File: config.mk
export PLATFORM = asap7
export DESIGN_NAME = model_pu_scheduler
export DESIGN_NICKNAME = d
export VERILOG_FILES = /design/src/rtl/model_pu_scheduler.sv
export SDC_FILE = /design/constraint.sdc
export NUM_CORES = 1
export LEC_CHECK = 0
export BUFFER_PORTS_ARGS = -buffer_cell BUFx2_ASAP7_75t_R
export CAP_MARGIN = 0
export CORE_UTILIZATION = 64
export CORNER = TC
export DETAILED_ROUTE_END_ITERATION = 8
export GPL_ROUTABILITY_DRIVEN = 0
export PLACE_DENSITY_LB_ADDON = 0.3
export SLEW_MARGIN = 5
export SYNTH_ARGS = -nofsm -noshare
export SYNTH_HDL_FRONTEND = slang
export SYNTH_SLANG_ARGS = --single-unit
File: constraint.sdc
# times in ps, capacitances in fF
create_clock -name CLK -period 1020 [get_ports CLK]
set_input_delay 306 -clock CLK [delete_from_list [all_inputs] [get_ports CLK]]
set_output_delay 306 -clock CLK [all_outputs]
set_load 2 [all_outputs]
File: src/rtl/model_pu_scheduler.sv
// -----------------------------------------------------------------------------
// model_pu_scheduler
//
// Shares one processing unit (PU) between REQUESTERS clients using round-robin
// arbitration. The owner gets LENGTH_IN PU steps. Each step is a one-cycle
// PU_START pulse followed by a wait for PU_READY. After the last step the owner
// receives a one-cycle DONE pulse.
//
// Ports:
//   CLK        : clock, all state changes on the rising edge
//   RST        : asynchronous active-low reset
//   REQ        : per-requester request level
//   LENGTH_IN  : number of PU steps, sampled when a grant is made
//   GRANT      : one-hot PU owner, all zero when idle
//   DONE       : one-cycle completion pulse to the owner
//   BUSY       : high whenever the scheduler is not idle
//   STEP_OUT   : 0-based index of the step in progress
//   PU_START   : one-cycle start pulse to the PU
//   PU_READY   : PU step-complete indication
//
// Every output is driven directly by a flop.
// -----------------------------------------------------------------------------
module model_pu_scheduler #(
    parameter int CONTROL_SIZE = 64,
    parameter int REQUESTERS   = 4
) (
    input  logic                    CLK,
    input  logic                    RST,
    input  logic [REQUESTERS-1:0]   REQ,
    input  logic [CONTROL_SIZE-1:0] LENGTH_IN,
    output logic [REQUESTERS-1:0]   GRANT,
    output logic [REQUESTERS-1:0]   DONE,
    output logic                    BUSY,
    output logic [CONTROL_SIZE-1:0] STEP_OUT,
    output logic                    PU_START,
    input  logic                    PU_READY
);

    localparam int IDX_W = (REQUESTERS > 1) ? $clog2(REQUESTERS) : 1;
    // Wide enough to hold ptr + offset (at most 2*REQUESTERS-1) before the
    // modulo wrap.
    localparam int SUM_W = IDX_W + 1;

    typedef enum logic [1:0] {
        IDLE        = 2'd0,
        START_STATE = 2'd1,
        WAIT_STATE  = 2'd2,
        DONE_STATE  = 2'd3
    } state_t;

    state_t                  state_q, state_d;
    logic [IDX_W-1:0]        ptr_q, ptr_d;
    logic [IDX_W-1:0]        owner_q, owner_d;
    logic [CONTROL_SIZE-1:0] len_q, len_d;
    logic [CONTROL_SIZE-1:0] step_q, step_d;
    logic [REQUESTERS-1:0]   grant_q, grant_d;
    logic [REQUESTERS-1:0]   done_q, done_d;
    logic                    busy_q, busy_d;
    logic                    pu_start_q, pu_start_d;

    // -------------------------------------------------------------------------
    // Round-robin arbitration
    // -------------------------------------------------------------------------
    // Candidate gi is the requester at distance gi+1 above the pointer, with
    // wrap-around. The lowest-numbered candidate that is requesting wins. This
    // makes the most recent owner (the pointer) the lowest priority.
    logic [REQUESTERS-1:0][IDX_W-1:0] cand_idx;
    logic [REQUESTERS-1:0]            cand_req;
    logic                             win_valid;
    logic [IDX_W-1:0]                 win_idx;

    generate
        for (genvar gi = 0; gi < REQUESTERS; gi++) begin : g_cand
            logic [SUM_W-1:0] sum_raw;

            assign sum_raw      = {1'b0, ptr_q} + SUM_W'(gi + 1);
            assign cand_idx[gi] = (sum_raw >= SUM_W'(REQUESTERS))
                                ? IDX_W'(sum_raw - SUM_W'(REQUESTERS))
                                : IDX_W'(sum_raw);
            assign cand_req[gi] = REQ[cand_idx[gi]];
        end
    endgenerate

    always_comb begin
        win_valid = 1'b0;
        win_idx   = '0;
        // Walk downward so that the nearest candidate is the last one written.
        for (int i = REQUESTERS - 1; i >= 0; i--) begin
            if (cand_req[i]) begin
                win_valid = 1'b1;
                win_idx   = cand_idx[i];
            end
        end
    end

    // -------------------------------------------------------------------------
    // Next-state and output logic
    // -------------------------------------------------------------------------
    always_comb begin
        state_d    = state_q;
        ptr_d      = ptr_q;
        owner_d    = owner_q;
        len_d      = len_q;
        step_d     = step_q;
        grant_d    = grant_q;
        done_d     = '0;
        pu_start_d = 1'b0;

        case (state_q)
            IDLE: begin
                if (win_valid) begin
                    owner_d = win_idx;
                    len_d   = LENGTH_IN;
                    step_d  = '0;
                    grant_d = REQUESTERS'(1) << win_idx;
                    if (LENGTH_IN == '0) begin
                        // A zero-length job completes without touching the PU.
                        // GRANT and DONE are asserted together for one cycle.
                        state_d = DONE_STATE;
                        done_d  = REQUESTERS'(1) << win_idx;
                        ptr_d   = win_idx;
                    end else begin
                        state_d    = START_STATE;
                        pu_start_d = 1'b1;
                    end
                end
            end

            START_STATE: begin
                // PU_READY is deliberately not looked at here. A READY that
                // arrives in the same cycle as START belongs to no step.
                state_d = WAIT_STATE;
            end

            WAIT_STATE: begin
                if (PU_READY) begin
                    // len_q is nonzero here, so len_q - 1 cannot wrap. This
                    // check also means STEP_OUT stops at the last index and
                    // never wraps, even for the maximum length.
                    if (step_q == len_q - CONTROL_SIZE'(1)) begin
                        state_d = DONE_STATE;
                        done_d  = grant_q;
                        ptr_d   = owner_q;
                    end else begin
                        step_d     = step_q + CONTROL_SIZE'(1);
                        state_d    = START_STATE;
                        pu_start_d = 1'b1;
                    end
                end
            end

            DONE_STATE: begin
                state_d = IDLE;
                grant_d = '0;
                step_d  = '0;
            end

            default: begin
                state_d = IDLE;
                grant_d = '0;
                step_d  = '0;
            end
        endcase

        busy_d = (state_d != IDLE);
    end

    // -------------------------------------------------------------------------
    // State registers
    // -------------------------------------------------------------------------
    always_ff @(posedge CLK or negedge RST) begin
        if (!RST) begin
            state_q    <= IDLE;
            // Pointer starts at the top requester, so requester 0 is first.
            ptr_q      <= IDX_W'(REQUESTERS - 1);
            owner_q    <= '0;
            len_q      <= '0;
            step_q     <= '0;
            grant_q    <= '0;
            done_q     <= '0;
            busy_q     <= 1'b0;
            pu_start_q <= 1'b0;
        end else begin
            state_q    <= state_d;
            ptr_q      <= ptr_d;
            owner_q    <= owner_d;
            len_q      <= len_d;
            step_q     <= step_d;
            grant_q    <= grant_d;
            done_q     <= done_d;
            busy_q     <= busy_d;
            pu_start_q <= pu_start_d;
        end
    end

    assign GRANT    = grant_q;
    assign DONE     = done_q;
    assign BUSY     = busy_q;
    assign STEP_OUT = step_q;
    assign PU_START = pu_start_q;

endmodule

==> results of run 1 <==
-- worst reg2reg max path: stages, from the launching register on --
cell and delay, ps:
DFFASRHQNx1 86, AND5x2 65, AND4x1 104, AND5x2 70, AND3x1 30, XNOR2x2 24
AND4x1 35, AND4x1 37, AND3x1 73, OR2x2 45, BUFx6f 42, OR3x1 86
AND3x1 27
-- cells in the final DEF, fill, tap and decap left out, types with 3 or more instances in the layout --
cell type    count
AND2x2          40
AND3x1          52
AND4x1          68
AND5x1          21
AO21x1          78
AO22x1           7
AO32x1          10
AOI211x1         6
AOI21x1         16
BUFx10          20
BUFx2          143
DFFASRHQNx1    144
INVx1           88
INVx5            3
INVx6            3
NAND2x1         17
NAND3x1          4
NOR2x1          75
NOR3x1           9
OA211x2         38
OA21x2          11
OAI21x1         49
OR2x2           23
OR3x1           45
OR4x1           47
OR5x1           22
TIEHIx1        144
XNOR2x1          4
XNOR2x2         85
XOR2x2          33
-- final timing paths --
path                                            endpoint  slack [ps]  depth (start not counted)
worst max register to register  STEP_OUT[18]$_DFFE_PN0P_         276                         12
worst max-delay path            STEP_OUT[18]$_DFFE_PN0P_         276                         12
min in group asynchronous          len_q[53]$_DFFE_PN0P_         236                          1
worst min-delay path              owner_q[0]$_DFFE_PN0P_          62                          1
worst min register to register    owner_q[0]$_DFFE_PN0P_          62                          1
max in group asynchronous       STEP_OUT[33]$_DFFE_PN0P_         613                          2
-- flip-flops by register name, summed over array words and instances, names as in the netlist --
signal    count
STEP_OUT     64
PU_START      1
len_q        64
BUSY          1
ptr_q         2
owner_q       2
state_q       2
GRANT         4
DONE          4
-- layer usage --
| metal | track usage | wire length, um |
|---|---|---|
| M2 | 0.333 | 1150 |
| M3 | 0.290 | 1810 |
| M4 | 0.0586 | 593 |
| M5 | 0.0295 | 103 |
| M6 | 0 | 4 |
| M7 | 0 | 0 |
-- per-stage QoR --
stage	cell area [sq um]	total power [mW]
after floorplan	155	0.655
after global placement	164	0.687
after detailed placement	164	0.693
after CTS	170	0.857
after global routing	170	0.893
final	170	0.874
-- power breakdown --
part / internal, mW / total (mW) / switching, mW
Sequential: 0.193 / 0.279 / 0.0857
Clock: 0.0905 / 0.166 / 0.0751
Combinational: 0.207 / 0.429 / 0.223
Total: 0.491 / 0.874 / 0.383
-- logic make-up (layout without fill, tap and decap cells) --
| group | after synthesis | in the layout | share of synthesized area |
|---|---|---|---|
| AND/OR/NAND/NOR | 427 | 427 | 0.281 |
| XOR/XNOR | 122 | 122 | 0.132 |
| AO/OA/AOI/OAI | 220 | 220 | 0.160 |
| other | 1 | 144 | 0.000294 |
| buffers and inverters | 148 | 269 | 0.0590 |
| flip-flops | 144 | 144 | 0.367 |
-- cell type report --
class,count,area (sq um),share of cell area
tie,144,6.30,0.0370
multi-input combinational,769,85.2,0.500
timing repair buffer,149,11.5,0.0674
clock buffer,21,4.16,0.0244
inverter,88,3.85,0.0226
sequential,144,54.6,0.320
tap,112,3.27,0.0192
clock inverter,11,1.55,0.00907
-- synthesized netlist by cell type, types with 40 or more instances --
cell type    number
AND3x1           52
XNOR2x2          85
INVx1            88
BUFx2            45
AND4x1           68
OAI21x1          49
OR4x1            47
NOR2x1           75
OR3x1            45
AND2x2           40
AO21x1           78
DFFASRHQNx1     144
==> summary.md, run 1 <==
| Metric | Value |
|---|---|
| Status | completed |
| Die H | about 17 um |
| Synth unique cells | 36 |
| Longest Clk Path Bufs | 2 |
| Die Wd | roughly 17 um |
| Final setup violating endpoints | 0 |
| DP HPWL | 2780 um |
| WL/cell | around 2.5 um |
| First-pass GRT wire length | about 5500 um |
| WHS | 62.3 ps |
| Iteration count of the initial detailed-routing pass | 4 |
| Final ANT Viol Nets | 0 |
| Crit. End Element | flop |
| Root Buffer | BUFx4 |
| Final design utilization | 0.743 |
| DP Cell Count | 1405 |
| Ys flop type | DFFASRHQNx1 |
| Routed via count | between 10000 and 15000 |
| Pleak | 122 nW |
| Yosys warns | 1 |
| Peak fanout along the critical path | approximately 80 |
| Port Buf Inserts | between 100 and 150 |
| Antenna Cells | 0 |
| IO Count | 145 |
| Die area | approximately 300 sq um |
| Ranking of synthesized cells by area | DFFASRHQNx1 (37%), XNOR2x2 (9.2%), AND4x1 (4.7%) |
| Critical path arrival | 810 ps |
| Synthesized flop and latch total | 144 |
| FP Rows | 56 |
| IR drop worst, VDD | 2.80 mV |
| Vias per Instance | 8.30 |
| Measured slew at the worst slew-check pin | 251 ps |
| Clock slew at reported path FFs | 17 ps |
| Largest net degree at the start of global routing | approximately 120 |
| Iteration-0 DRC count of the detailed router | approximately 390 |
| Finished Layout Cells | roughly 1400 |
| Hold Startpoint | owner_q[0]$_DFFE_PN0P_ |
| Pre-CTS setup slack | 305 ps |
| Initial core utilization | 0.647 |
| Worst setup path start | len_q[1]$_DFFE_PN0P_ |
| Critical Path Source Type | flop |
| Share of cells above drive strength 1 | 0.314 |
| Final WL | 3660 um |
| Synth area leader | DFFASRHQNx1 |
| Nets@finish | 1384 |
| Post-Syn Area per Cell | 0.140 sq um |
| Post-CTS setup buffer count | 0 |
| Part of the cycle the worst path needs | 0.729 |
| Worst path top cell family by delay | simple AND/OR/NAND/NOR gates |
| Final Hold Vio Count | 0 |
| Max Slew Vio Count | 0 |
| H-tree depth | 4 |
| Relative slew slack | 0.216 |
| Residual DRC | 0 |
| CTS tree | done |
| Area Growth Syn to Fin | 14.7% |
| Hold_buf cts | 0 |
| Synth top area share | 0.367 |
| Vias in the first global route | 10555 |
| Max stage delay on crit path | 103 ps |
| Fin crit period | 744 ps |
| PwrDens | 5130 nW/um^2 |
| Cts bufs inserted | 17 |
| Buf/Inv on CP | 1 |
| Peak Freq | 1340 MHz |
| Post-CTS sizing | 0 |
| Core area | around 230 sq um |
| Fill cells | 1171 |
| Worst min path class | reg -> reg |
| Seq/Total Area, Yosys | 0.367 |
| Maximum Capacitance Violations | 0 |
| Grt ovf | 0 |
| CTS Sinks | 144 |
| Worst EP required | 1086 ps |
| GRT Total Usage | 0.145 |
| Ys async rst share | 1.00 |
| Fin worst setup slack | 276 ps |
| RSZ-0062 raised after global routing | false |
| Fin Setup TNS | 0 ps |
| Reg2reg start | len_q[1]$_DFFE_PN0P_ |
| Clock Latency Late Sink | 87 ps |
| Worst Setup Path Type | reg -> reg |
| Critical-path top delay cell | AND4x1 |
| CP Cell Sequence | AND5x2 > AND4x1 > AND5x2 > AND3x1 > XNOR2x2 > AND4x1 > AND4x1 > AND3x1 > OR2x2 > BUFx6f > OR3x1 > AND3x1 |
| Setup Skew | 6.89 ps |
| Syn Inst Count | 1062 |
| Mapped Area | 149 sq um |
Power figures use the tool's default switching activity.
==> run 2, diff against run 1 <==
--- a/config.mk
+++ b/config.mk
@@ -5,9 +5,10 @@
 export SDC_FILE = /design/constraint.sdc
 export NUM_CORES = 1
 export LEC_CHECK = 0
+export ABC_AREA = 1
 export BUFFER_PORTS_ARGS = -buffer_cell BUFx2_ASAP7_75t_R
 export CAP_MARGIN = 0
-export CORE_UTILIZATION = 64
+export CORE_UTILIZATION = 56
 export CORNER = TC
 export DETAILED_ROUTE_END_ITERATION = 8
 export GPL_ROUTABILITY_DRIVEN = 0
==> constraint.sdc (replaced) <==
# times in ps, capacitances in fF
create_clock -name CLK -period 605 [get_ports CLK]
set_input_delay 181.5 -clock CLK [delete_from_list [all_inputs] [get_ports CLK]]
set_output_delay 181.5 -clock CLK [all_outputs]
set_load 2 [all_outputs]
==> summary.md, run 2 <==
| Metric | Value |
|---|---|
| GRT Total Usage | 0.142 |
| Final WL | 5690 um |
| Max stage delay on crit path | 78 ps |
| DP HPWL | 4630 um |
| IO Count | 145 |
| Crit. End Element | flop |
| Worst path top cell family by delay | simple AND/OR/NAND/NOR gates |
| Buf/Inv on CP | 3 |
| Share of cells above drive strength 1 | 0.278 |
| Top-count cell post-synth | NOR2x1 |
| Internal power | 989 uW |
| Clock slew at reported path FFs | between 15 and 20 ps |
| Worst EP required | between 600 and 700 ps |
| Clock power share | 0.137 |
| Synth top area share | 0.242 |
| Worst Setup Path Type | reg -> reg |
| Root Buffer | BUFx4 |
| Ys async rst share | 1.00 |
| Synthesized flop and latch total | 144 |
| Residual DRC | 0 |
| Comb pwr share | 0.655 |
| First-pass GRT wire length | 8580 um |
| Final ANT Viol Nets | 0 |
| Largest net degree at the start of global routing | 65 |
| Port Buf Inserts | 144 |
| CP Cell Sequence | NAND2x2 > NOR2x2 > NAND2x2 > NOR2x2 > BUFx3 > NAND3x1 > XNOR2x2 > INVx1 > AND3x1 > NAND2x1 > NOR2x1 > NAND3x1 > NOR2x2 > NAND2x2 > NOR2x2 > BUFx10 > OAI21x1 > NAND2x2 |
| Fin crit period | 603 ps |
| Nets@finish | ~2200 |
| Top post-synthesis cells by count | NOR2x1 (282), NAND2x1 (232), INVx1 (210), DFFASRHQNx1 (144), XOR2x2 (113) |
| CTS tree | done |
| Fill cells | 2180 |
| FP Rows | 74 |
| Ranking of synthesized cells by area | DFFASRHQNx1 (24%), NOR2x1 (11%), NAND2x1 (9.0%) |
| Pre-CTS setup slack | around 6.2 ps |
| Relative slew slack | 0.351 |
| Final setup violating endpoints | 0 |
| Grt ovf | 0 |
| PwrDens | 8040 nW/um^2 |
| Die Wd | 22.1 um |
| Max Slew Vio Count | 0 |
| Clock Latency Late Sink | 91 ps |
| Reg power frac | 0.208 |
| IR drop worst, VDD | between 3 and 4 mV |
| Measured slew at the worst slew-check pin | 208 ps |
| Part of the cycle the worst path needs | 0.997 |
| Critical-path top delay cell | DFFASRHQNx1 |
| DP Cell Count | between 2000 and 2500 |
| Maximum Capacitance Violations | 0 |
| Commonest non-fill, non-tap cell in the layout | NOR2x1 |
| Routed via count | 17013 |
| Synth area leader | DFFASRHQNx1 |
| Peak Freq | 1660 MHz |
| Peak fanout along the critical path | 47 |
| Die H | 22.1 um |
| Antenna Cells | 0 |
| WL/cell | 2.50 um |
| Die area | 488 sq um |
| Yosys warns | 1 |
| Final Hold Vio Count | 0 |
| Fin worst setup slack | around 1.9 ps |
| Longest Clk Path Bufs | 2 |
| Final Power | 2.02 mW |
| CTS Sinks | ~140 |
| Area Growth Syn to Fin | 11.3% |
| Most frequent cells in the layout | NOR2x1 (281), NAND2x1 (230), INVx1 (208) |
| Syn Inst Count | 1821 |
| Sw Share | 0.511 |
| Seq/Total Area, Yosys | 0.242 |
| Vias in the first global route | 15351 |
| Vias per Instance | 7.47 |
| Hold_buf cts | 0 |
| Ys flop type | DFFASRHQNx1 |
| Setup Skew | 6.65 ps |
| Finished Layout Cells | 2278 |
| Final design utilization | 0.628 |
| Synth unique cells | 39 |
| Cts bufs inserted | 17 |
| Switch Pwr | around 1.0 mW |
| Core area | approximately 400 sq um |
| Mapped Area | 226 sq um |
| Critical path arrival | 672 ps |
| H-tree depth | 4 |
| Critical Path Source Type | flop |
| Pleak | about 190 nW |
| Status | completed |
| Iteration-0 DRC count of the detailed router | around 310 |
| Iteration count of the initial detailed-routing pass | 4 |
| Post-Syn Area per Cell | 0.124 sq um |
| Initial core utilization | 0.564 |
| Worst min path class | reg -> reg |
## run 2: cell count changes after synthesis, sizes merged, moves of 44 or more
cell,before,now
NAND2,17,303
NOR2,75,293
INV,88,217
NAND3,4,118
XOR2,33,114
OAI21,49,104
XNOR2,89,36
AND4,68,24
## run 2: area by class of cell
cell class,count,area (sq um),share of cell area
clock buffer,22,4.23,0.0168
clock inverter,10,0.904,0.00359
inverter,217,9.65,0.0384
multi-input combinational,1391,155,0.617
sequential,144,54.6,0.217
tap,148,4.32,0.0172
tie,144,6.30,0.0250
timing repair buffer,202,16.4,0.0652
## run 2: what timing repair did
| item | CTS | global route |
|---|---|---|
| gates resized for setup | 0 | 4 |
| setup buffers | 0 | 10 |
| endpoints found under the setup margin | 0 | 63 |
## run 2: cells by family (layout without fill, tap and decap cells)
| logic type | after synthesis | in the layout | synth area share |
|---|---|---|---|
| AO/OA/AOI/OAI | 275 | 275 | 0.131 |
| XOR/XNOR | 150 | 150 | 0.107 |
| buffers and inverters | 285 | 451 | 0.0722 |
| flip-flops | 144 | 144 | 0.242 |
| other | 1 | 144 | 0.000194 |
| AND/OR/NAND/NOR | 966 | 966 | 0.448 |
## run 2: worst register-to-register path: cells and delay by family (launching register included)
kind	cells	stage delay, ps
AOI/OAI and AO/OA	1	68
DFF	1	78
xor gates and xnor gates	1	46
buffers and inverters	3	90
and+or+nand+nor	13	299
## run 2: per-layer routing
| layer | vias to the layer above | wire, um | global-route usage |
|---|---|---|---|
| M5 | 0 | 158 | 0.0318 |
| M3 | 1263 | 2850 | 0.295 |
| M2 | 9321 | 2010 | 0.329 |
| M7 | - | 0 | 0 |
| M4 | 162 | 668 | 0.0369 |
| M6 | 0 | 0 | 0 |
| M1 | 6267 | - | - |
## run 2: worst paths after layout
| check | start | to | slack (ps) | cells past startpoint |
|---|---|---|---|---|
| min in group asynchronous | RST | len_q[33]$_DFFE_PN0P_ | 105 | 1 |
| worst max-delay path | len_q[1]$_DFFE_PN0P_ | STEP_OUT[19]$_DFFE_PN0P_ | 2 | 18 |
| max in group asynchronous | RST | STEP_OUT[35]$_DFFE_PN0P_ | 345 | 2 |
| worst min-delay path | GRANT[1]$_DFFE_PN0P_ | DONE[1]$_DFF_PN0_ | 59 | 1 |
| worst min register to register | GRANT[1]$_DFFE_PN0P_ | DONE[1]$_DFF_PN0_ | 59 | 1 |
| worst max register to register | len_q[1]$_DFFE_PN0P_ | STEP_OUT[19]$_DFFE_PN0P_ | 2 | 18 |
## run 2: through the flow
stage | hold WS (ps) | instance area [sq um] | setup TNS [ps]
floorplan | 59.9 | 232 | 0
global placement | 61.0 | 245 | 0
detailed placement | 61.4 | 245 | 0
CTS | 58.5 | 250 | 0
global route | 60.8 | 251 | -10.8
finish | 59.4 | 251 | 0
## run 2: power groups by stage
stage | Combinational (mW) | Clock [mW] | Sequential, mW
after global placement | 1.29 | 0 | 0.425
final | 1.32 | 0.277 | 0.421
after floorplan | 1.13 | 0 | 0.416
after global routing | 1.37 | 0.288 | 0.426
after CTS | 1.30 | 0.279 | 0.421
after detailed placement | 1.30 | 0 | 0.425
